This run uses the ASAP7 PDK with modified .lib files. The gates' delay, capacitance and power values were changed, so the results differ from those of the original ASAP7. The other PDK files (.lef, .gds, wire RC) are unchanged.

`src/rtl/fetch_packet_queue_if.sv`:
```
// fetch_packet_queue_if
//   Handshake bundle between the instruction frontend, the fetch packet
//   queue and the backend issue stage.
//   Signals:
//     flush      frontend/backend -> queue  drop all queued packets
//     push       frontend -> queue          packet valid this cycle
//     push_data  frontend -> queue          packet payload
//     pop        backend  -> queue          backend ready (not busy)
//     head_valid queue -> backend           queue holds at least one packet
//     head_data  queue -> backend           oldest packet, or NOP when empty
//     full       queue -> frontend          early backpressure
//     count      queue -> observers         current occupancy
//     overflow   queue -> observers         sticky "packet dropped" flag
//   Modports: master (frontend/backend side), slave (the queue).
interface fetch_packet_queue_if #(
  parameter int LINE_WIDTH = 64,
  parameter int DEPTH      = 4
);
  localparam int CNT_W = $clog2(DEPTH + 1);

  logic                  flush;
  logic                  push;
  logic [LINE_WIDTH-1:0] push_data;
  logic                  pop;
  logic                  head_valid;
  logic [LINE_WIDTH-1:0] head_data;
  logic                  full;
  logic [CNT_W-1:0]      count;
  logic                  overflow;

  modport master (
    output flush, push, push_data, pop,
    input  head_valid, head_data, full, count, overflow
  );

  modport slave (
    input  flush, push, push_data, pop,
    output head_valid, head_data, full, count, overflow
  );
endinterface

```
`src/rtl/fetch_packet_queue.sv`:
```
// fetch_packet_queue
//   Decoupling queue between the instruction frontend and the backend issue
//   stage. Accepts one packet per cycle, presents the oldest packet, and
//   substitutes NOP_DATA while empty. `full` rises with SKID free slots still
//   left so packets already in flight can land. `flush` empties the queue.
//   Parameters: DEPTH (>= 2, any value), LINE_WIDTH, SKID (0..DEPTH-1),
//               NOP_DATA (head_data while empty).
//   Ports:
//     clk  core clock, rising edge
//     rst  asynchronous active-low reset
//     bus  fetch_packet_queue_if.slave (flush/push/push_data/pop in;
//          head_valid/head_data/full/count/overflow out)
module fetch_packet_queue #(
  parameter int                    DEPTH      = 4,
  parameter int                    LINE_WIDTH = 64,
  parameter int                    SKID       = 1,
  parameter logic [LINE_WIDTH-1:0] NOP_DATA   = '0
) (
  input logic                 clk,
  input logic                 rst,
  fetch_packet_queue_if.slave bus
);
  localparam int PTR_W = $clog2(DEPTH);
  localparam int CNT_W = $clog2(DEPTH + 1);
  localparam logic [CNT_W-1:0] DEPTH_CNT = CNT_W'(DEPTH);
  localparam logic [CNT_W-1:0] FULL_CNT  = CNT_W'(DEPTH - SKID);
  localparam logic [PTR_W-1:0] LAST_PTR  = PTR_W'(DEPTH - 1);

  logic [PTR_W-1:0]      rd_ptr_reg, rd_ptr_next;
  logic [PTR_W-1:0]      wr_ptr_reg, wr_ptr_next;
  logic [CNT_W-1:0]      count_reg, count_next;
  logic                  overflow_reg, overflow_next;
  logic                  do_pop, do_push, wr_en;
  logic [LINE_WIDTH-1:0] slot_data [DEPTH];

  // Explicit wrap so non-power-of-two depths work.
  function automatic logic [PTR_W-1:0] ptr_inc(input logic [PTR_W-1:0] p);
    return (p == LAST_PTR) ? '0 : p + 1'b1;
  endfunction

  assign do_pop  = bus.pop & (count_reg != '0);
  // A push into a full queue still lands when a pop frees a slot this cycle.
  assign do_push = bus.push & ((count_reg < DEPTH_CNT) | do_pop);
  // Flush wins: the push of a flush cycle is never written.
  assign wr_en   = do_push & ~bus.flush;

  // Storage is deliberately not reset; only the pointers/count decide
  // what is visible.
  genvar gi;
  generate
    for (gi = 0; gi < DEPTH; gi++) begin : g_slot
      logic [LINE_WIDTH-1:0] data_reg;
      always_ff @(posedge clk) begin
        if (wr_en && (wr_ptr_reg == PTR_W'(gi))) begin
          data_reg <= bus.push_data;
        end
      end
      assign slot_data[gi] = data_reg;
    end
  endgenerate

  always_comb begin
    rd_ptr_next   = rd_ptr_reg;
    wr_ptr_next   = wr_ptr_reg;
    count_next    = count_reg;
    overflow_next = overflow_reg;
    if (bus.flush) begin
      // A push in the flush cycle is discarded silently, so overflow is
      // left alone here.
      rd_ptr_next = '0;
      wr_ptr_next = '0;
      count_next  = '0;
    end else begin
      if (do_push) begin
        wr_ptr_next = ptr_inc(wr_ptr_reg);
      end
      if (do_pop) begin
        rd_ptr_next = ptr_inc(rd_ptr_reg);
      end
      if (do_push && !do_pop) begin
        count_next = count_reg + 1'b1;
      end else if (do_pop && !do_push) begin
        count_next = count_reg - 1'b1;
      end
      if (bus.push && !do_push) begin
        overflow_next = 1'b1;
      end
    end
  end

  always_ff @(posedge clk or negedge rst) begin
    if (!rst) begin
      rd_ptr_reg   <= '0;
      wr_ptr_reg   <= '0;
      count_reg    <= '0;
      overflow_reg <= 1'b0;
    end else begin
      rd_ptr_reg   <= rd_ptr_next;
      wr_ptr_reg   <= wr_ptr_next;
      count_reg    <= count_next;
      overflow_reg <= overflow_next;
    end
  end

  // All outputs decode registered state only; no same-cycle path from
  // push/pop/flush.
  assign bus.head_valid = (count_reg != '0);
  assign bus.head_data  = bus.head_valid ? slot_data[rd_ptr_reg] : NOP_DATA;
  assign bus.full       = (count_reg >= FULL_CNT);
  assign bus.count      = count_reg;
  assign bus.overflow   = overflow_reg;
endmodule

```
`src/flat_wrapper.sv`:
```
// flat-port wrapper written by rule: the top's interface ports become plain ports
module fetch_packet_queue_flat 
#(
  parameter int                    DEPTH      = 4,
  parameter int                    LINE_WIDTH = 64,
  parameter int                    SKID       = 1,
  parameter logic [LINE_WIDTH-1:0] NOP_DATA   = '0
)
  (clk, rst, bus_flush, bus_push, bus_push_data, bus_pop, bus_head_valid, bus_head_data, bus_full, bus_count, bus_overflow);
  fetch_packet_queue_if #(.LINE_WIDTH(LINE_WIDTH), .DEPTH(DEPTH)) bus_i ();
  input logic clk;
  input logic rst;
  input wire logic [$bits(bus_i.flush)-1:0] bus_flush;
  input wire logic [$bits(bus_i.push)-1:0] bus_push;
  input wire logic [$bits(bus_i.push_data)-1:0] bus_push_data;
  input wire logic [$bits(bus_i.pop)-1:0] bus_pop;
  output wire logic [$bits(bus_i.head_valid)-1:0] bus_head_valid;
  output wire logic [$bits(bus_i.head_data)-1:0] bus_head_data;
  output wire logic [$bits(bus_i.full)-1:0] bus_full;
  output wire logic [$bits(bus_i.count)-1:0] bus_count;
  output wire logic [$bits(bus_i.overflow)-1:0] bus_overflow;
  assign bus_i.flush = bus_flush;
  assign bus_i.push = bus_push;
  assign bus_i.push_data = bus_push_data;
  assign bus_i.pop = bus_pop;
  assign bus_head_valid = bus_i.head_valid;
  assign bus_head_data = bus_i.head_data;
  assign bus_full = bus_i.full;
  assign bus_count = bus_i.count;
  assign bus_overflow = bus_i.overflow;
  fetch_packet_queue #(.DEPTH(DEPTH), .LINE_WIDTH(LINE_WIDTH), .SKID(SKID), .NOP_DATA(NOP_DATA)) u_core (.clk(clk), .rst(rst), .bus(bus_i));
endmodule
```
`config.mk`:
```
export PLATFORM = asap7
export DESIGN_NAME = fetch_packet_queue_flat
export DESIGN_NICKNAME = d
export VERILOG_FILES = /design/src/rtl/fetch_packet_queue_if.sv /design/src/rtl/fetch_packet_queue.sv /design/src/flat_wrapper.sv
export SDC_FILE = /design/constraint.sdc
export NUM_CORES = 1
export LEC_CHECK = 0
export ABC_AREA = 1
export BUFFER_PORTS_ARGS = -buffer_cell BUFx2_ASAP7_75t_R
export CORE_ASPECT_RATIO = 1.75
export CORE_MARGIN = 1.2
export CORE_UTILIZATION = 54
export CORNER = TC
export DETAILED_ROUTE_END_ITERATION = 6
export GPL_TIMING_DRIVEN = 0
export PLACE_DENSITY = 0.8
export SYNTH_ARGS = -nofsm -noshare
export SYNTH_HDL_FRONTEND = slang
export SYNTH_SLANG_ARGS = --single-unit
export TC_NLDM_LIB_FILES = /design/modified/asap7sc7p5t_AO_RVT_TT_nldm_211120.lib /design/modified/asap7sc7p5t_INVBUF_RVT_TT_nldm_220122.lib /design/modified/asap7sc7p5t_OA_RVT_TT_nldm_211120.lib /design/modified/asap7sc7p5t_SIMPLE_RVT_TT_nldm_211120.lib /design/modified/asap7sc7p5t_SEQ_RVT_TT_nldm_220123.lib
```
`constraint.sdc`:
```
# times in ps, capacitances in fF
create_clock -name clk -period 320 [get_ports clk]
set_clock_uncertainty 15 [all_clocks]
set_input_delay 0 -clock clk [delete_from_list [all_inputs] [get_ports clk]]
set_output_delay 0 -clock clk [all_outputs]
set_load 0.5 [all_outputs]
```
`asap7_excerpts/config.mk`:
```
# Some lines of asap7/config.mk
# A value set with ?= is a default, which the design's own settings replace.
export DONT_USE_CELLS          = *x1p*_ASAP7* *xp*_ASAP7*
export DONT_USE_CELLS          += SDF* ICG*
export IO_PLACER_H             ?= M4
export IO_PLACER_V             ?= M5
export PLACE_DENSITY ?= 0.60
export MIN_ROUTING_LAYER       ?= M2
export MIN_CLK_ROUTING_LAYER   ?= M4
export MAX_ROUTING_LAYER       ?= M7
```
`asap7_excerpts/tech.lef`:
```
# Some lines of asap7/lef/asap7_tech_1x_201209.lef
LAYER M1
  TYPE ROUTING ;
  DIRECTION VERTICAL ;
  PITCH 0.036 ;
  WIDTH 0.018 ;
END M1
LAYER M2
  TYPE ROUTING ;
  DIRECTION HORIZONTAL ;
  WIDTH 0.018 ;
  PITCH 0.045 0.036 ;
END M2
LAYER M3
  TYPE ROUTING ;
  DIRECTION VERTICAL ;
  PITCH 0.036 ;
  WIDTH 0.018 ;
END M3
LAYER M4
  TYPE ROUTING ;
  DIRECTION HORIZONTAL ;
  PITCH 0.048 ;
  WIDTH 0.024 ;
END M4
LAYER M5
  TYPE ROUTING ;
  DIRECTION VERTICAL ;
  PITCH 0.048 ;
  WIDTH 0.024 ;
END M5
LAYER M6
  TYPE ROUTING ;
  DIRECTION HORIZONTAL ;
  PITCH 0.064 ;
  WIDTH 0.032 ;
END M6
LAYER M7
  TYPE ROUTING ;
  DIRECTION VERTICAL ;
  PITCH 0.064 ;
  WIDTH 0.032 ;
  TYPE ROUTING ;
  DIRECTION VERTICAL ;
END M7
# Some lines of asap7/lef/asap7sc7p5t_28_R_1x_220121a.lef
SITE asap7sc7p5t
  CLASS CORE ;
  SIZE 0.054 BY 0.270 ;
END asap7sc7p5t
```
`asap7_excerpts/setRC.tcl`:
```
# Some lines of asap7/setRC.tcl
# kohm/um and fF/um, for estimates until the routed wires are extracted.
set_layer_rc -layer M2 -resistance 4.62311E-02 -capacitance 1.84542E-01
set_layer_rc -layer M3 -resistance 3.63251E-02 -capacitance 1.53955E-01
set_layer_rc -layer M4 -resistance 2.03083E-02 -capacitance 1.89434E-01
set_layer_rc -layer M5 -resistance 1.93005E-02 -capacitance 1.71593E-01
set_layer_rc -layer M6 -resistance 1.18619E-02 -capacitance 1.76146E-01
set_layer_rc -layer M7 -resistance 1.25311E-02 -capacitance 1.47030E-01
set_wire_rc -signal -resistance 3.23151E-02 -capacitance 1.73323E-01
set_wire_rc -clock -resistance 5.13971E-02 -capacitance 1.44549E-01
```
`asap7_excerpts/modified/cells.lib`:
```
/* modified .lib: these are not the original PDK's values */
/* An excerpt, not the whole library; the values are the modified ones that the flow read. It holds,
   for a selection of cell families, the type with the most total area after synthesis of the first
   run. Some cells of the worst setup path after layout of the first run are included. Delay tables
   are given for some arcs of that path, cut to the rows and columns near its slews and loads. Of an
   arc's conditions, only those that set its delay on the path are kept. The other tables are
   samples, cut to their first index points. All files have the units and conditions of the first.
   Other cells, attributes and tables are omitted. */
/* /design/modified/asap7sc7p5t_AO_RVT_TT_nldm_211120.lib (modified) */
library (asap7sc7p5t_AO_RVT_TT_nldm_211120) {
  delay_model : table_lookup;
  capacitive_load_unit (1,ff);
  leakage_power_unit : "1pW";
  time_unit : "1ps";
  voltage_unit : "1V";
  nom_voltage : 0.7;
  lu_table_template (delay_template_7x7_x1) {
    variable_1 : input_net_transition;
    variable_2 : total_output_net_capacitance;
  }
  power_lut_template (power_template_7x7_x1) {
    variable_1 : input_transition_time;
    variable_2 : total_output_net_capacitance;
  }
  cell (AO21x1_ASAP7_75t_R) {
    area : 0.08748;
    leakage_power () {
      value : 89.7864;
    }
    pin (Y) {
      direction : output;
      function : "(A1 * A2) + (B)";
      max_capacitance : 46.08;
      timing () {
        related_pin : "B";
        timing_sense : positive_unate;
        timing_type : combinational;
        when : "(!A1 * A2)";
        cell_fall (delay_template_7x7_x1) {
          index_1 ("10, 20");
          index_2 ("0.72, 1.44");
          values ( \
            "25.5877, 29.1275", \
            "28.5562, 32.0724" \
          );
        }
      }
      internal_power () {
        related_pin : "B";
        when : "(!A1 * !A2)";
        rise_power (power_template_7x7_x1) {
          index_1 ("5, 10, 20");
          index_2 ("0.72, 1.44, 2.88");
          values ( \
            "0.148576, 0.154535, 0.159414", \
            "0.142461, 0.148083, 0.153142", \
            "0.136469, 0.141208, 0.147591" \
          );
        }
      }
    }
    pin (A1) {
      direction : input;
      capacitance : 0.639429;
    }
    pin (A2) {
      direction : input;
      capacitance : 0.655523;
    }
    pin (B) {
      direction : input;
      capacitance : 0.656348;
    }
  }
  cell (AOI21x1_ASAP7_75t_R) {
    area : 0.11664;
    pin (Y) {
      direction : output;
      function : "(!A1 * !B) + (!A2 * !B)";
      max_capacitance : 23.04;
      timing () {
        related_pin : "A2";
        timing_sense : negative_unate;
        timing_type : combinational;
        cell_rise (delay_template_7x7_x1) {
          index_1 ("5, 10, 20, 40");
          index_2 ("0.72, 1.44, 2.88");
          values ( \
            "11.8939, 15.1757, 21.6736", \
            "13.4847, 16.8069, 23.3122", \
            "16.3749, 19.9169, 26.468", \
            "20.5046, 24.7731, 32.293" \
          );
        }
      }
    }
    pin (A1) {
      direction : input;
      capacitance : 1.2794;
    }
    pin (A2) {
      direction : input;
      capacitance : 1.10778;
    }
    pin (B) {
      direction : input;
      capacitance : 1.30453;
    }
  }
}
/* /design/modified/asap7sc7p5t_INVBUF_RVT_TT_nldm_220122.lib (modified) */
library (asap7sc7p5t_INVBUF_RVT_TT_nldm_211120) {
  lu_table_template (delay_template_7x7_x1) {
    variable_1 : input_net_transition;
    variable_2 : total_output_net_capacitance;
  }
  cell (BUFx12f_ASAP7_75t_R) {
    area : 0.26244;
    leakage_power () {
      value : 1236;
    }
    pin (Y) {
      direction : output;
      function : "A";
      max_capacitance : 368.64;
    }
    pin (A) {
      direction : input;
      capacitance : 2.64745;
    }
  }
  cell (BUFx2_ASAP7_75t_R) {
    area : 0.0729;
    pin (Y) {
      direction : output;
      function : "A";
      max_capacitance : 92.16;
      timing () {
        related_pin : "A";
        timing_sense : positive_unate;
        timing_type : combinational;
        cell_rise (delay_template_7x7_x1) {
          index_1 ("20, 40, 80");
          index_2 ("1.44, 2.88");
          values ( \
            "34.4219, 39.5483", \
            "42.8251, 48.112", \
            "54.212, 59.6564" \
          );
        }
      }
    }
    pin (A) {
      direction : input;
      capacitance : 0.603735;
    }
  }
  cell (BUFx4f_ASAP7_75t_R) {
    area : 0.11664;
    pin (Y) {
      direction : output;
      function : "A";
      max_capacitance : 184.32;
      timing () {
        related_pin : "A";
        timing_sense : positive_unate;
        timing_type : combinational;
        cell_fall (delay_template_7x7_x1) {
          index_1 ("40, 80, 160");
          index_2 ("2.88, 5.76, 11.52");
          values ( \
            "45.1797, 50.039, 58.2636", \
            "58.3687, 63.5649, 72.0389", \
            "76.4572, 82.1954, 91.2514" \
          );
        }
      }
    }
    pin (A) {
      direction : input;
      capacitance : 1.13473;
    }
  }
  cell (INVx1_ASAP7_75t_R) {
    area : 0.04374;
    leakage_power () {
      value : 45.0197;
    }
    pin (Y) {
      direction : output;
      function : "!A";
      max_capacitance : 46.08;
      timing () {
        related_pin : "A";
        timing_sense : negative_unate;
        timing_type : combinational;
        cell_rise (delay_template_7x7_x1) {
          index_1 ("5, 10");
          index_2 ("0.72, 1.44");
          values ( \
            "7.87415, 11.219", \
            "9.91727, 13.2421" \
          );
        }
      }
    }
    pin (A) {
      direction : input;
      capacitance : 0.712917;
    }
  }
}
/* /design/modified/asap7sc7p5t_OA_RVT_TT_nldm_211120.lib (modified) */
library (asap7sc7p5t_OA_RVT_TT_nldm_211120) {
  lu_table_template (delay_template_7x7_x1) {
    variable_1 : input_net_transition;
    variable_2 : total_output_net_capacitance;
  }
  cell (OAI21x1_ASAP7_75t_R) {
    area : 0.11664;
    leakage_power () {
      value : 176.507;
    }
    pin (Y) {
      direction : output;
      function : "(!A1 * !A2) + (!B)";
      max_capacitance : 46.08;
      timing () {
        related_pin : "A1";
        timing_sense : negative_unate;
        timing_type : combinational;
        cell_rise (delay_template_7x7_x1) {
          index_1 ("5, 10");
          index_2 ("0.72, 1.44, 2.88");
          values ( \
            "10.6415, 13.5768, 19.4023", \
            "12.2041, 15.1688, 21.0311" \
          );
        }
      }
    }
    pin (A1) {
      direction : input;
      capacitance : 1.14577;
    }
    pin (A2) {
      direction : input;
      capacitance : 0.981072;
    }
    pin (B) {
      direction : input;
      capacitance : 1.28821;
    }
  }
}
/* /design/modified/asap7sc7p5t_SIMPLE_RVT_TT_nldm_211120.lib (modified) */
library (asap7sc7p5t_SIMPLE_RVT_TT_nldm_211120) {
  lu_table_template (delay_template_7x7_x1) {
    variable_1 : input_net_transition;
    variable_2 : total_output_net_capacitance;
  }
  power_lut_template (power_template_7x7_x1) {
    variable_1 : input_transition_time;
    variable_2 : total_output_net_capacitance;
  }
  cell (AND3x4_ASAP7_75t_R) {
    area : 0.20412;
    leakage_power () {
      value : 454.411;
    }
    pin (Y) {
      direction : output;
      function : "(A * B * C)";
      max_capacitance : 184.32;
      timing () {
        related_pin : "A";
        timing_sense : positive_unate;
        timing_type : combinational;
        cell_rise (delay_template_7x7_x1) {
          index_1 ("5, 10, 20");
          index_2 ("2.88, 5.76, 11.52");
          values ( \
            "26.0564, 30.4099, 37.6476", \
            "27.5999, 31.7896, 39.0158", \
            "30.5787, 34.9091, 42.1246" \
          );
        }
      }
    }
    pin (A) {
      direction : input;
      capacitance : 0.945165;
    }
    pin (B) {
      direction : input;
      capacitance : 0.905201;
    }
    pin (C) {
      direction : input;
      capacitance : 0.935551;
    }
  }
  cell (FAx1_ASAP7_75t_R) {
    area : 0.20412;
    leakage_power () {
      value : 252.505;
    }
    pin (CON) {
      direction : output;
      function : "(!A * !B) + (!A * !CI) + (!B * !CI)";
      max_capacitance : 46.08;
      timing () {
        related_pin : "A";
        timing_sense : negative_unate;
        timing_type : combinational;
        cell_rise (delay_template_7x7_x1) {
          index_1 ("5, 10, 20");
          index_2 ("0.72, 1.44, 2.88");
          values ( \
            "31.2812, 40.4574, 58.7095", \
            "33.8868, 43.1506, 61.3803", \
            "38.5492, 47.8014, 66.1037" \
          );
        }
      }
    }
    pin (SN) {
      direction : output;
      function : "(A * B * !CI) + (A * !B * CI) + (!A * B * CI) + (!A * !B * !CI)";
      max_capacitance : 46.08;
    }
    pin (A) {
      direction : input;
      capacitance : 2.44813;
    }
    pin (B) {
      direction : input;
      capacitance : 2.67559;
    }
    pin (CI) {
      direction : input;
      capacitance : 2.00258;
    }
  }
  cell (NOR2x1_ASAP7_75t_R) {
    area : 0.08748;
    leakage_power () {
      value : 122.274;
    }
    pin (Y) {
      direction : output;
      function : "(!A * !B)";
      max_capacitance : 46.08;
      timing () {
        related_pin : "A";
        timing_sense : negative_unate;
        timing_type : combinational;
        cell_rise (delay_template_7x7_x1) {
          index_1 ("5, 10, 20");
          index_2 ("0.72, 1.44");
          values ( \
            "11.6802, 15.211", \
            "13.5724, 17.1312", \
            "16.5768, 20.5368" \
          );
        }
      }
      internal_power () {
        related_pin : "B";
        rise_power (power_template_7x7_x1) {
          index_1 ("5, 10");
          index_2 ("0.72, 1.44");
          values ( \
            "0.287382, 0.293014", \
            "0.278271, 0.286937" \
          );
        }
      }
    }
    pin (A) {
      direction : input;
      capacitance : 0.981333;
    }
    pin (B) {
      direction : input;
      capacitance : 0.996836;
    }
  }
  cell (TIEHIx1_ASAP7_75t_R) {
    area : 0.04374;
    leakage_power () {
      value : 1.34155;
    }
    pin (H) {
      direction : output;
      function : "1";
    }
  }
  cell (XOR2x2_ASAP7_75t_R) {
    area : 0.16038;
    leakage_power () {
      value : 181.864;
    }
    pin (Y) {
      direction : output;
      function : "(A * !B) + (!A * B)";
      max_capacitance : 92.16;
      timing () {
        related_pin : "A";
        timing_sense : positive_unate;
        timing_type : combinational;
        when : "!B";
        cell_rise (delay_template_7x7_x1) {
          index_1 ("5, 10, 20");
          index_2 ("1.44, 2.88");
          values ( \
            "30.2365, 35.3645", \
            "31.8199, 36.9444", \
            "34.7559, 39.8565" \
          );
        }
      }
    }
    pin (A) {
      direction : input;
      capacitance : 0.939254;
    }
    pin (B) {
      direction : input;
      capacitance : 0.991472;
    }
  }
}
/* /design/modified/asap7sc7p5t_SEQ_RVT_TT_nldm_220123.lib (modified) */
library (asap7sc7p5t_SEQ_RVT_TT_nldm_220123) {
  lu_table_template (delay_template_7x7) {
    variable_1 : input_net_transition;
    variable_2 : total_output_net_capacitance;
  }
  power_lut_template (passive_power_template_7x1) {
    variable_1 : input_transition_time;
  }
  cell (DFFASRHQNx1_ASAP7_75t_R) {
    area : 0.37908;
    pin (QN) {
      direction : output;
      function : "IQN";
      max_capacitance : 46.08;
      timing () {
        related_pin : "CLK";
        timing_sense : non_unate;
        timing_type : rising_edge;
        cell_fall (delay_template_7x7) {
          index_1 ("10, 20, 40");
          index_2 ("2.88, 5.76");
          values ( \
            "81.3556, 97.2019", \
            "85.3213, 101.17", \
            "92.0092, 107.863" \
          );
        }
      }
    }
    pin (CLK) {
      direction : input;
      capacitance : 0.449012;
    }
    pin (D) {
      direction : input;
      capacitance : 0.544829;
    }
    pin (RESETN) {
      direction : input;
      capacitance : 0.717596;
    }
    pin (SETN) {
      direction : input;
      capacitance : 1.04707;
    }
    ff (IQN,IQNN) {
      clear : "!SETN";
      clocked_on : "CLK";
      next_state : "!D";
      preset : "!RESETN";
    }
  }
  cell (DFFHQNx1_ASAP7_75t_R) {
    area : 0.2916;
    leakage_power () {
      value : 330.821;
    }
    pin (QN) {
      direction : output;
      function : "IQN";
      max_capacitance : 46.08;
    }
    pin (CLK) {
      direction : input;
      capacitance : 0.460494;
      internal_power () {
        when : "(!D * !QN)";
        fall_power (passive_power_template_7x1) {
          index_1 ("5, 10");
          values ( \
            "0.958308, 0.952576" \
          );
        }
      }
    }
    pin (D) {
      direction : input;
      capacitance : 0.542057;
    }
    ff (IQN,IQNN) {
      clocked_on : "CLK";
      next_state : "!D";
    }
  }
}
```
# results with the modified .lib
Cells and area after synthesis of the first run, for the excerpt's cell types --
Instances and area:
- DFFHQNx1 | number 256, area of all instances 74.650 sq um
- AO21x1 | number 382, area of all instances 33.417 sq um
- NOR2x1 | number 257, area of all instances 22.482 sq um
- AOI21x1 | number 66, area of all instances 7.698 sq um
- BUFx12f | number 27, area of all instances 7.086 sq um
- BUFx2 | number 45, area of all instances 3.280 sq um
- DFFASRHQNx1 | number 8, area of all instances 3.033 sq um
- BUFx4f | number 17, area of all instances 1.983 sq um
- OAI21x1 | number 9, area of all instances 1.050 sq um
- AND3x4 | number 4, area of all instances 0.816 sq um
- INVx1 | number 13, area of all instances 0.569 sq um
- FAx1 | number 1, area of all instances 0.204 sq um
- XOR2x2 | number 1, area of all instances 0.160 sq um
- TIEHIx1 | number 1, area of all instances 0.044 sq um
- types not in the excerpt (7) | number 164, area of all instances 17.088 sq um
- all cells | number 1251, area of all instances 173.560 sq um

Slew, load and delay along the final worst setup path of the first run --
With extracted wires. A load is pins plus wire; the timer also models wire resistance, so a delay can differ from the table's value at that load.
Launch: path kind register to output, clock arrival at the launching flip-flop 139.1 ps
Arcs:
- DFFASRHQNx1 | arc CLK->QN, edge in and out rise->fall, input wire delay 0.0 ps, input slew 28.3 ps, load 4.82 fF, cell delay 98.2 ps
- BUFx4f | arc A->Y, edge in and out fall->fall, input wire delay 1.0 ps, input slew 63.7 ps, load 9.91 fF, cell delay 62.6 ps
- BUFx3 | arc A->Y, edge in and out fall->fall, input wire delay 3.8 ps, input slew 40.1 ps, load 8.88 fF, cell delay 58.0 ps
- AO21x1 | arc A1->Y, edge in and out fall->fall, input wire delay 0.6 ps, input slew 41.4 ps, load 0.86 fF, cell delay 35.7 ps
- AO21x1 | arc B->Y, edge in and out fall->fall, input wire delay 0.1 ps, input slew 13.3 ps, load 1.27 fF, cell delay 29.2 ps
- AOI21x1 | arc A2->Y, edge in and out fall->rise, input wire delay 0.1 ps, input slew 16.5 ps, load 1.55 fF, cell delay 19.2 ps
- BUFx2 | arc A->Y, edge in and out rise->rise, input wire delay 0.3 ps, input slew 29.0 ps, load 0.79 fF, cell delay 35.8 ps
At the end point: arrival 483.9 ps, required time 305.0 ps, slack -178.9 ps

# results with the modified .lib
==> results.py, run 1 <==
metrics = {
    "run_status": {
        "status": "complete, but fails checks",
        "violations": "setup timing",
    },
    "drt": {
        "drt_wl_total_um": 4517,
        "wire_per_inst_um": 2.294,
        "routed_via_density": 6.991,
        "ant_nets": 0,
        "drc": 0,
        "drt_iter0_markers": 338,
        "drtPass1Iterations": 4,
        "vias": 13770,
    },
    "worst_setup_path": {
        "r2r-start": "u_core.bus.count[2]",
        "crit_path_end_kind": "primary output",
        "cp.arrival_ps": 484,
        "startpoint": "u_core.rd_ptr_reg[0]",
        "cp_max_fo": 10,
        "worst_ep_required_time_ps": 305,
        "startpoint_type": "flop",
        "critical_path_class": "reg -> out",
    },
    "placement": {
        "gp_congestion": 0.5665,
        "dpl.hpwl_um": 2696,
        "placement.io_buffers": 138,
    },
    "hold_path": {
        "hold_path.class": "in -> reg",
        "holdCritStartpoint": "bus_push_data[39]",
    },
    "logic_synthesis": {
        "synth_cell_types": 21,
        "synth_seq_area_share": 0.4476,
        "synth.top_cell.area_share": 0.4301,
        "syn-cell-area_um2": 173.6,
        "async_flop_share": 0.03030,
        "synth_area_leader_cell": "DFFHQNx1",
        "synthFlopType": "DFFHQNx1",
        "synth_warnings": 1,
        "syn_area_per_cell_um2": 0.1387,
        "synth_seq_cells": 264,
        "syn_inst": 1251,
        "synthTopCellsByArea": "DFFHQNx1, AO21x1, NOR2x1, AO21x2, AOI21x1",
    },
    "finish": {
        "largest_register_ff_count": 256,
        "layout.nets": 1858,
        "drive_above_1_share": 0.5649,
        "final_cell_mix": "BUFx2, AO21x1, DFFHQNx1",
        "fillers": 1338,
        "fin_util": 0.7660,
        "area_growth_pct": 39.95,
        "layout_commonest_cell": "BUFx2",
        "antennaDiodeCount": 0,
    },
    "clocking": {
        "clk_pin_slew_ps": 31,
        "clock_latency_ps": 140,
        "cts_tree": "built",
        "cts_buffers": 13,
        "htree_levels": 1,
        "clock_sinks": 264,
        "cts_root_buffer": "BUFx8",
        "clk_path_buf_depth": 3,
    },
    "timing": {
        "finalSetupViolCount": 328,
        "relSlewSlack": 0.6231,
        "final.setup.worst_slack_ps": -178.9,
        "worst_hold_slack_ps": 1.996,
        "worstMarginPinSlew_ps": 120.6,
        "rsz0062_at_grt": "yes",
        "hold_violations": 0,
        "fmax_mhz": 2004,
        "period_minus_slack_ps": 498.9,
        "slew_viol_final": 0,
        "post-route-period-util": 1.559,
    },
    "power": {
        "powerDensity_nw_per_um2": 29340,
        "p_leak_nw": 324.7,
        "peakVddDrop_v": 0.007990,
        "p_total_mw": 7.126,
    },
    "die": {
        "core-area_um2": 317.1,
        "io_pins": 139,
        "die_h_um": 26.12,
        "die_area_um2": 416.6,
        "start_util": 0.5473,
        "rows": 87,
        "chipWidth_um": 15.95,
    },
    "global_route": {
        "grt_overflow": 0,
        "grtUsageTotal": 0.1317,
        "grt_pass1_wl_um": 6967,
        "grt_pass1_vias": 13400,
        "grt_start_max_net_pins": 30,
    },
    "flow_run": {
        "cap_violations": 0,
    },
}
[stage by stage]
| step | instances | TNS (ps) | setup slack, ps | cell area, um^2 |
|---|---|---|---|---|
| after global placement | 1570 | -16899 | -80.00 | 189.6 |
| final | 1969 | -24672 | -178.9 | 242.9 |
| after CTS | 1960 | -24030 | -178.1 | 241.8 |
| after floorplan | 1258 | -5781 | -26.29 | 174.4 |
| after detailed placement | 1570 | -17308 | -76.81 | 189.6 |
| after global routing | 1969 | -28610 | -191.2 | 242.9 |
[synthesized netlist by cell type, types with 4 or more instances]
master and instances:
BUFx2 45, AO21x1 382, OA21x2 4, BUFx3 6
DFFASRHQNx1 8, AOI21x1 66, AND3x4 4, DFFHQNx1 256
OAI21x1 9, AO21x2 136, NOR2x1 257, BUFx6f 11
BUFx4f 17, INVx1 13, BUFx12f 27
[routing by layer]
metal,wire [um],global-route usage,up-vias
M5,113,0.02373,2
M1,-,-,5306
M7,0,0,-
M3,2629,0.3255,807
M4,396,0.02393,106
M6,0,0,0
M2,1378,0.2525,7545
[final timing paths]
| path | endpoint | slack (ps) | cells after the start |
|---|---|---|---|
| max | bus_head_data[45] | -179 | 6 |
| min | u_core.g_slot[2].data_reg[39] | 2 | 6 |
| max reg2reg | u_core.g_slot[1].data_reg[28] | -71 | 8 |
| min reg2reg | u_core.bus.overflow | 68 | 2 |
| max in group asynchronous | u_core.bus.overflow | 224 | 8 |
| min in group asynchronous | u_core.wr_ptr_reg[1] | 31 | 8 |
[final cells by class]
type / count / area [um^2] / area share
Clock buffer: 18 / 4.447 / 0.01831
Tap cell: 174 / 5.074 / 0.02089
Timing Repair Buffer: 516 / 43.65 / 0.1797
Sequential cell: 264 / 77.68 / 0.3198
Buffer: 105 / 17.29 / 0.07119
Tie cell: 8 / 0.3499 / 0.001441
Inverter: 13 / 0.6707 / 0.002761
Clock inverter: 4 / 0.3353 / 0.001381
Multi-Input combinational cell: 867 / 93.40 / 0.3845
[worst max-delay path: stages, from the launching register on]
cell         delay (ps)
DFFASRHQNx1          98
BUFx4f               63
BUFx3                58
AO21x1               36
AO21x1               29
AOI21x1              19
BUFx2                36
[cell families after synthesis]
group	count (synthesis)	share of synthesized area
buffers and inverters	119	0.08669
adders and majority gates	1	0.001176
DFF	264	0.4476
xor gates and xnor gates	1	0.0009241
AOI/OAI and AO/OA	597	0.3253
other	1	0.0002520
and+or+nand+nor	268	0.1381
[repair_timing]
action,CTS,global route
gates resized for setup,394,12
gates cloned,35,0
hold buffers,329,8
hold endpoints to repair,272,14
setup buffers,5,1
pin swaps,2,3
setup endpoints to repair,331,331
[where the power goes]
group,total [mW],switching (mW),leakage [nW],internal [mW]
registers,3.56,0.486,85.8,3.08
logic,2.86,0.957,228,1.91
clock network,0.699,0.330,10.6,0.369
total,7.13,1.77,325,5.35
(Power assumes the default switching activity.)
==> run 2: changes to the inputs <==
ABC_AREA = 0   (was 1)
PLACE_DENSITY = 0.79   (was 0.8)
# results with the modified .lib
==> results.py, run 2 <==
metrics = {
    "finish": {
        "drive_above_1_share": 0.5909,
        "fillers": 1232,
        "largest_register_ff_count": 256,
        "antennaDiodeCount": 0,
        "area_growth_pct": 48.15,
        "layout.nets": 2036,
        "layout_commonest_cell": "BUFx2",
        "final_cell_mix": "BUFx2, AO21x1, DFFHQNx1",
    },
    "flow_run": {
        "cap_violations": 0,
    },
    "clocking": {
        "htree_levels": 1,
        "cts_root_buffer": "BUFx8",
        "cts_buffers": 13,
        "clk_pin_slew_ps": 32,
        "cts_tree": "built",
        "clock_sinks": 264,
        "clock_latency_ps": 136,
        "clk_path_buf_depth": 3,
    },
    "global_route": {
        "grt_pass1_wl_um": 7371,
        "grt_pass1_vias": 13980,
        "grtUsageTotal": 0.1336,
        "grt_overflow": 0,
        "grt_start_max_net_pins": 30,
    },
    "timing": {
        "hold_violations": 0,
        "relSlewSlack": 0.6350,
        "period_minus_slack_ps": 515.2,
        "slew_viol_final": 0,
        "final.setup.worst_slack_ps": -195.2,
        "fmax_mhz": 1941,
        "post-route-period-util": 1.610,
        "worstMarginPinSlew_ps": 116.8,
        "finalSetupViolCount": 333,
        "rsz0062_at_grt": "yes",
    },
    "hold_path": {
        "holdPathEnd": "u_core.g_slot[0].data_reg[22]",
        "holdPathStages": 6,
        "hold_path.class": "in -> reg",
        "holdCritStartpoint": "bus_push_data[22]",
    },
    "logic_synthesis": {
        "yosys-top-cells-count": "AO21x1, NOR2x1, DFFHQNx1",
        "syn_inst": 1384,
        "synthFlopType": "DFFHQNx1",
        "syn-cell-area_um2": 180.5,
        "synth_area_leader_cell": "DFFHQNx1",
        "synth_cell_types": 25,
        "yosysMostFrequentCell": "AO21x1",
        "synth_seq_cells": 264,
        "synth_seq_area_share": 0.4305,
        "synth_warnings": 1,
        "syn_area_per_cell_um2": 0.1304,
        "async_flop_share": 0.03030,
        "synth.top_cell.area_share": 0.4137,
        "synthTopCellsByArea": "DFFHQNx1, AO21x1, NOR2x1, OA211x2, NAND2x1",
    },
    "power": {
        "peakVddDrop_v": 0.009171,
        "p_leak_nw": 404.1,
        "p_total_mw": 8.091,
        "powerDensity_nw_per_um2": 30260,
    },
    "worst_setup_path": {
        "r2r-end": "u_core.g_slot[3].data_reg[24]",
        "r2r_cells": 10,
        "worst_ep_required_time_ps": 305,
        "r2r_slack_ps": -159,
        "cp.arrival_ps": 500,
        "crit_path_end_kind": "primary output",
        "startpoint_type": "flop",
        "cp_max_fo": 10,
        "critical_path_class": "reg -> out",
        "r2r-start": "u_core.bus.count[2]",
        "startpoint": "u_core.rd_ptr_reg[0]",
    },
    "drt": {
        "wire_per_inst_um": 2.445,
        "routed_via_density": 6.986,
        "drt-m2-wl_um": 1595,
        "ant_nets": 0,
        "drtPass1Iterations": 5,
        "drt_iter0_markers": 315,
        "vias": 15010,
        "dr_wl_m3_um": 3080,
        "wl_m4_um": 460,
        "drt_wl_total_um": 5251,
        "drc": 0,
    },
    "placement": {
        "gp_congestion": 0.5569,
        "preCtsSetupSlack_ps": -104.0,
        "placement.io_buffers": 138,
        "dpl.hpwl_um": 2884,
    },
    "die": {
        "core-area_um2": 330.9,
        "die_h_um": 26.58,
        "start_util": 0.5454,
        "chipWidth_um": 16.22,
        "io_pins": 139,
        "die_area_um2": 431.1,
        "rows": 89,
    },
    "run_status": {
        "violations": "setup timing",
        "status": "complete, but fails checks",
    },
}
## run 2: cell types whose count changed in the layout (fill, tap and decap cells not counted), sizes merged, moves of 8 or more
cell | previous run | this run
OA21 | 4 | 67
NAND2 | 0 | 132
OAI21 | 9 | 1
AOI21 | 66 | 2
INV | 17 | 142
AO21 | 518 | 260
OA211 | 0 | 129
BUF | 639 | 686
## run 2: per-stage QoR
step | instances | util | cell area (um^2) | setup TNS [ps] | hold WS [ps]
floorplan | 1391 | - | 195.7 | -9211 | -39.97
global placement | 1707 | 0.6375 | 211.0 | -18820 | -5.939
detailed placement | 1707 | 0.6375 | 211.0 | -19781 | -5.382
CTS | 2103 | 0.7725 | 255.6 | -38209 | 0.1060
global route | 2148 | 0.8080 | 267.4 | -46440 | 1.181
finish | 2148 | 0.8080 | 267.4 | -43827 | 0.1842
## run 2: layout make-up
class	instances	area, um^2	share of cell area
Buffer	93	18.15	0.06790
Clock buffer	17	4.126	0.01543
Clock inverter	2	0.1166	0.0004363
Inverter	140	6.197	0.02318
Multi-Input combinational cell	870	97.69	0.3654
Sequential cell	264	77.68	0.2906
Tap cell	178	5.190	0.01941
Tie cell	8	0.3499	0.001309
Timing Repair Buffer	576	57.85	0.2164
## run 2: worst max-delay path by stage
stage / to / slack (ps) / cells past startpoint
2_1_floorplan: u_core.bus.count[1] / -83 / 8
3_3_place_gp: u_core.bus.count[1] / -101 / 8
3_5_place_dp: u_core.bus.count[1] / -104 / 8
4_1_cts: bus_head_data[52] / -185 / 7
5_1_grt: bus_head_data[61] / -208 / 7
6_report: bus_head_data[29] / -195 / 6
## run 2: cell families after synthesis
group	after synthesis	synth area share
and+or+nand+nor	407	0.2026
xor gates and xnor gates	3	0.002666
AOI/OAI and AO/OA	459	0.2493
other	1	0.0002424
buffers and inverters	249	0.1137
adders and majority gates	1	0.001131
DFF	264	0.4305
## run 2: worst max-delay path, stage by stage (launching register included)
cell and delay (ps):
DFFASRHQNx1 106, BUFx3 65, BUFx6f 46, BUFx3 50, OA211x2 41, OA21x2 27, BUFx3 28
## run 2: repair_timing
| action | in CTS | in global routing |
|---|---|---|
| gates cloned | 34 | 26 |
| setup endpoints to repair | 330 | 333 |
| hold endpoints to repair | 272 | 4 |
| hold buffers | 324 | 2 |
| resized for setup | 242 | 171 |
| setup buffers | 23 | 33 |
| pin swaps | 52 | 20 |
## run 2: per-layer routing
layer,vias to the layer above,global-route usage,share of wire
M1,5669,-,-
M2,8215,0.2611,0.30
M3,995,0.3293,0.59
M4,122,0.02259,0.088
M5,2,0.02151,0.021
M6,2,0,0.00019
M7,-,0,0.00038
## run 2: power by group
group / internal, mW / leakage (nW) / total [mW] / switching (mW)
clock: 0.338 / 9.57 / 0.660 / 0.322
sequential: 3.03 / 85.9 / 3.61 / 0.587
combinational: 2.62 / 309 / 3.82 / 1.20
==> run 3: changes to the inputs <==
ABC_CLOCK_PERIOD_IN_PS = 320   (was default)
CTS_BUF_LIST = BUFx8_ASAP7_75t_R BUFx16f_ASAP7_75t_R   (was default)
PLACE_DENSITY = 0.78   (was 0.79)
# results with the modified .lib
==> results.py, run 3 (same netlist as run 2, synthesis figures left out) <==
metrics = {
    "worst_setup_path": {
        "cp_slowest_cell": "DFFASRHQNx1",
        "critical_path_class": "reg -> out",
        "crit_path_max_incr_delay_ps": 78,
        "critPathBufInv": 4,
        "worst_ep_required_time_ps": 305,
        "startpoint": "u_core.rd_ptr_reg[0]",
        "crit_path_end_kind": "primary output",
        "r2r_slack_ps": -156,
        "critical-path-top-delay-family": "buffers and inverters",
        "path_cells": "BUFx6f, BUFx12f, BUFx12f, NAND2x1, OA211x2, OA21x2, BUFx3",
        "cpMostUsedCell": "BUFx12f",
        "cp.arrival_ps": 493,
        "startpoint_type": "flop",
        "r2r-start": "u_core.bus.count[2]",
        "cp_max_fo": 8,
    },
    "finish": {
        "area_growth_pct": 48.91,
        "antennaDiodeCount": 0,
        "largest_register_ff_count": 256,
        "layout.nets": 2038,
        "stdcell_count": 2152,
        "layout_commonest_cell": "BUFx2",
        "final_cell_mix": "BUFx2, AO21x1, DFFHQNx1",
        "fin_util": 0.8121,
        "fillers": 1204,
        "drive_above_1_share": 0.5957,
    },
    "die": {
        "rows": 89,
        "start_util": 0.5454,
        "die_h_um": 26.58,
        "io_pins": 139,
        "die_area_um2": 431.1,
        "chipWidth_um": 16.22,
        "core-area_um2": 330.9,
    },
    "drt": {
        "routed_via_density": 7.063,
        "drtPass1Iterations": 4,
        "drc": 0,
        "drt_iter0_markers": 265,
        "drt_wl_total_um": 5428,
        "wire_per_inst_um": 2.522,
        "vias": 15200,
        "ant_nets": 0,
    },
    "clocking": {
        "htree_levels": 1,
        "clock_latency_ps": 136,
        "cts_buffers": 13,
        "cts_root_buffer": "BUFx8",
        "clk_pin_slew_ps": 31,
        "cts_tree": "built",
        "clk_path_buf_depth": 3,
        "clock_sinks": 264,
    },
    "timing": {
        "worstMarginPinSlew_ps": 117.1,
        "rsz0062_at_grt": "yes",
        "finalSetupViolCount": 332,
        "post-route-period-util": 1.588,
        "slew_viol_final": 0,
        "worst_hold_slack_ps": 2.313,
        "hold_violations": 0,
        "final.setup.worst_slack_ps": -188.1,
        "period_minus_slack_ps": 508.1,
        "relSlewSlack": 0.6342,
        "fmax_mhz": 1968,
    },
    "global_route": {
        "grtUsageTotal": 0.1369,
        "grt_start_max_net_pins": 30,
        "grt_pass1_wl_um": 7496,
        "grt_pass1_vias": 14110,
        "grt_overflow": 0,
    },
    "hold_path": {
        "holdCritStartpoint": "bus_push_data[19]",
        "hold_path.class": "in -> reg",
    },
    "flow_run": {
        "cap_violations": 0,
    },
    "power": {
        "p_total_mw": 8.104,
        "peakVddDrop_v": 0.008877,
        "p_leak_nw": 410.0,
        "powerDensity_nw_per_um2": 30160,
    },
    "placement": {
        "gp_congestion": 0.5528,
        "placement.io_buffers": 138,
        "placedCellCount": 1707,
        "dpl.hpwl_um": 2877,
    },
    "run_status": {
        "violations": "setup timing",
        "status": "complete, but fails checks",
    },
}
run 3: cell types whose count changed in the layout (fill, tap and decap cells not counted), moves of 3 or more:
cell	previous run	this run
NOR2x2	233	237
BUFx4	3	0
NOR2x1	24	20
NAND2x2	30	37
BUFx3	42	45
INVx1	138	141
NAND2x1	102	95
BUFx2	455	451
BUFx12f	121	124
run 3: worst min-delay path, cell delays in order:
cell    delay, ps
BUFx2          23
BUFx2          28
BUFx2          29
BUFx2          30
BUFx2          35
AO21x1         26
run 3: timing repair:
action / CTS / global route
hold endpoints to repair: 272 / 0
hold buffers: 332 / 0
pin swaps: 80 / 42
setup buffers: 28 / 22
gates cloned: 42 / 17
setup endpoints to repair: 329 / 332
resized for setup: 265 / 166
run 3: final cells by class:
cell class                      instances  area, um^2  area share
Sequential cell                       264       77.68      0.2891
Inverter                              140       6.226     0.02317
Clock buffer                           14       3.907     0.01454
Multi-Input combinational cell        870       98.33      0.3659
Clock inverter                          7      0.3937    0.001465
Buffer                                100       19.26     0.07167
Tap cell                              178       5.190     0.01932
Tie cell                                8      0.3499    0.001302
Timing Repair Buffer                  571       57.39      0.2136
run 3: final timing paths:
check,endpoint,cells after the start
hold / removal,u_core.g_slot[1].data_reg[19],6
hold reg to reg,u_core.bus.overflow,1
min in group asynchronous,u_core.rd_ptr_reg[0],7
setup reg to reg,u_core.g_slot[2].data_reg[56],9
setup / recovery,bus_head_data[57],7
max in group asynchronous,u_core.wr_ptr_reg[1],7
run 3: power by group:
part	switching, mW	leakage [nW]	internal, mW
Combinational	1.22	315	2.60
Clock	0.329	9.46	0.331
Sequential	0.595	85.9	3.03
Total	2.14	410	5.96
run 3: metrics by stage:
step / worst slack (ps) / area (um^2) / TNS (ps)
detailed placement: -104.0 / 211.0 / -19328
global placement: -101.5 / 211.0 / -18918
floorplan: -82.54 / 195.7 / -9211
global route: -197.6 / 268.7 / -46182
CTS: -183.6 / 258.2 / -36930
finish: -188.1 / 268.7 / -43631
run 3: layer usage:
layer,vias up,wire [um],track usage
M2,8271,1614,0.2621
M5,2,218,0.02570
M1,5675,-,-
M3,1084,3064,0.3384
M7,-,8,0
M4,165,521,0.02494
M6,2,0,0
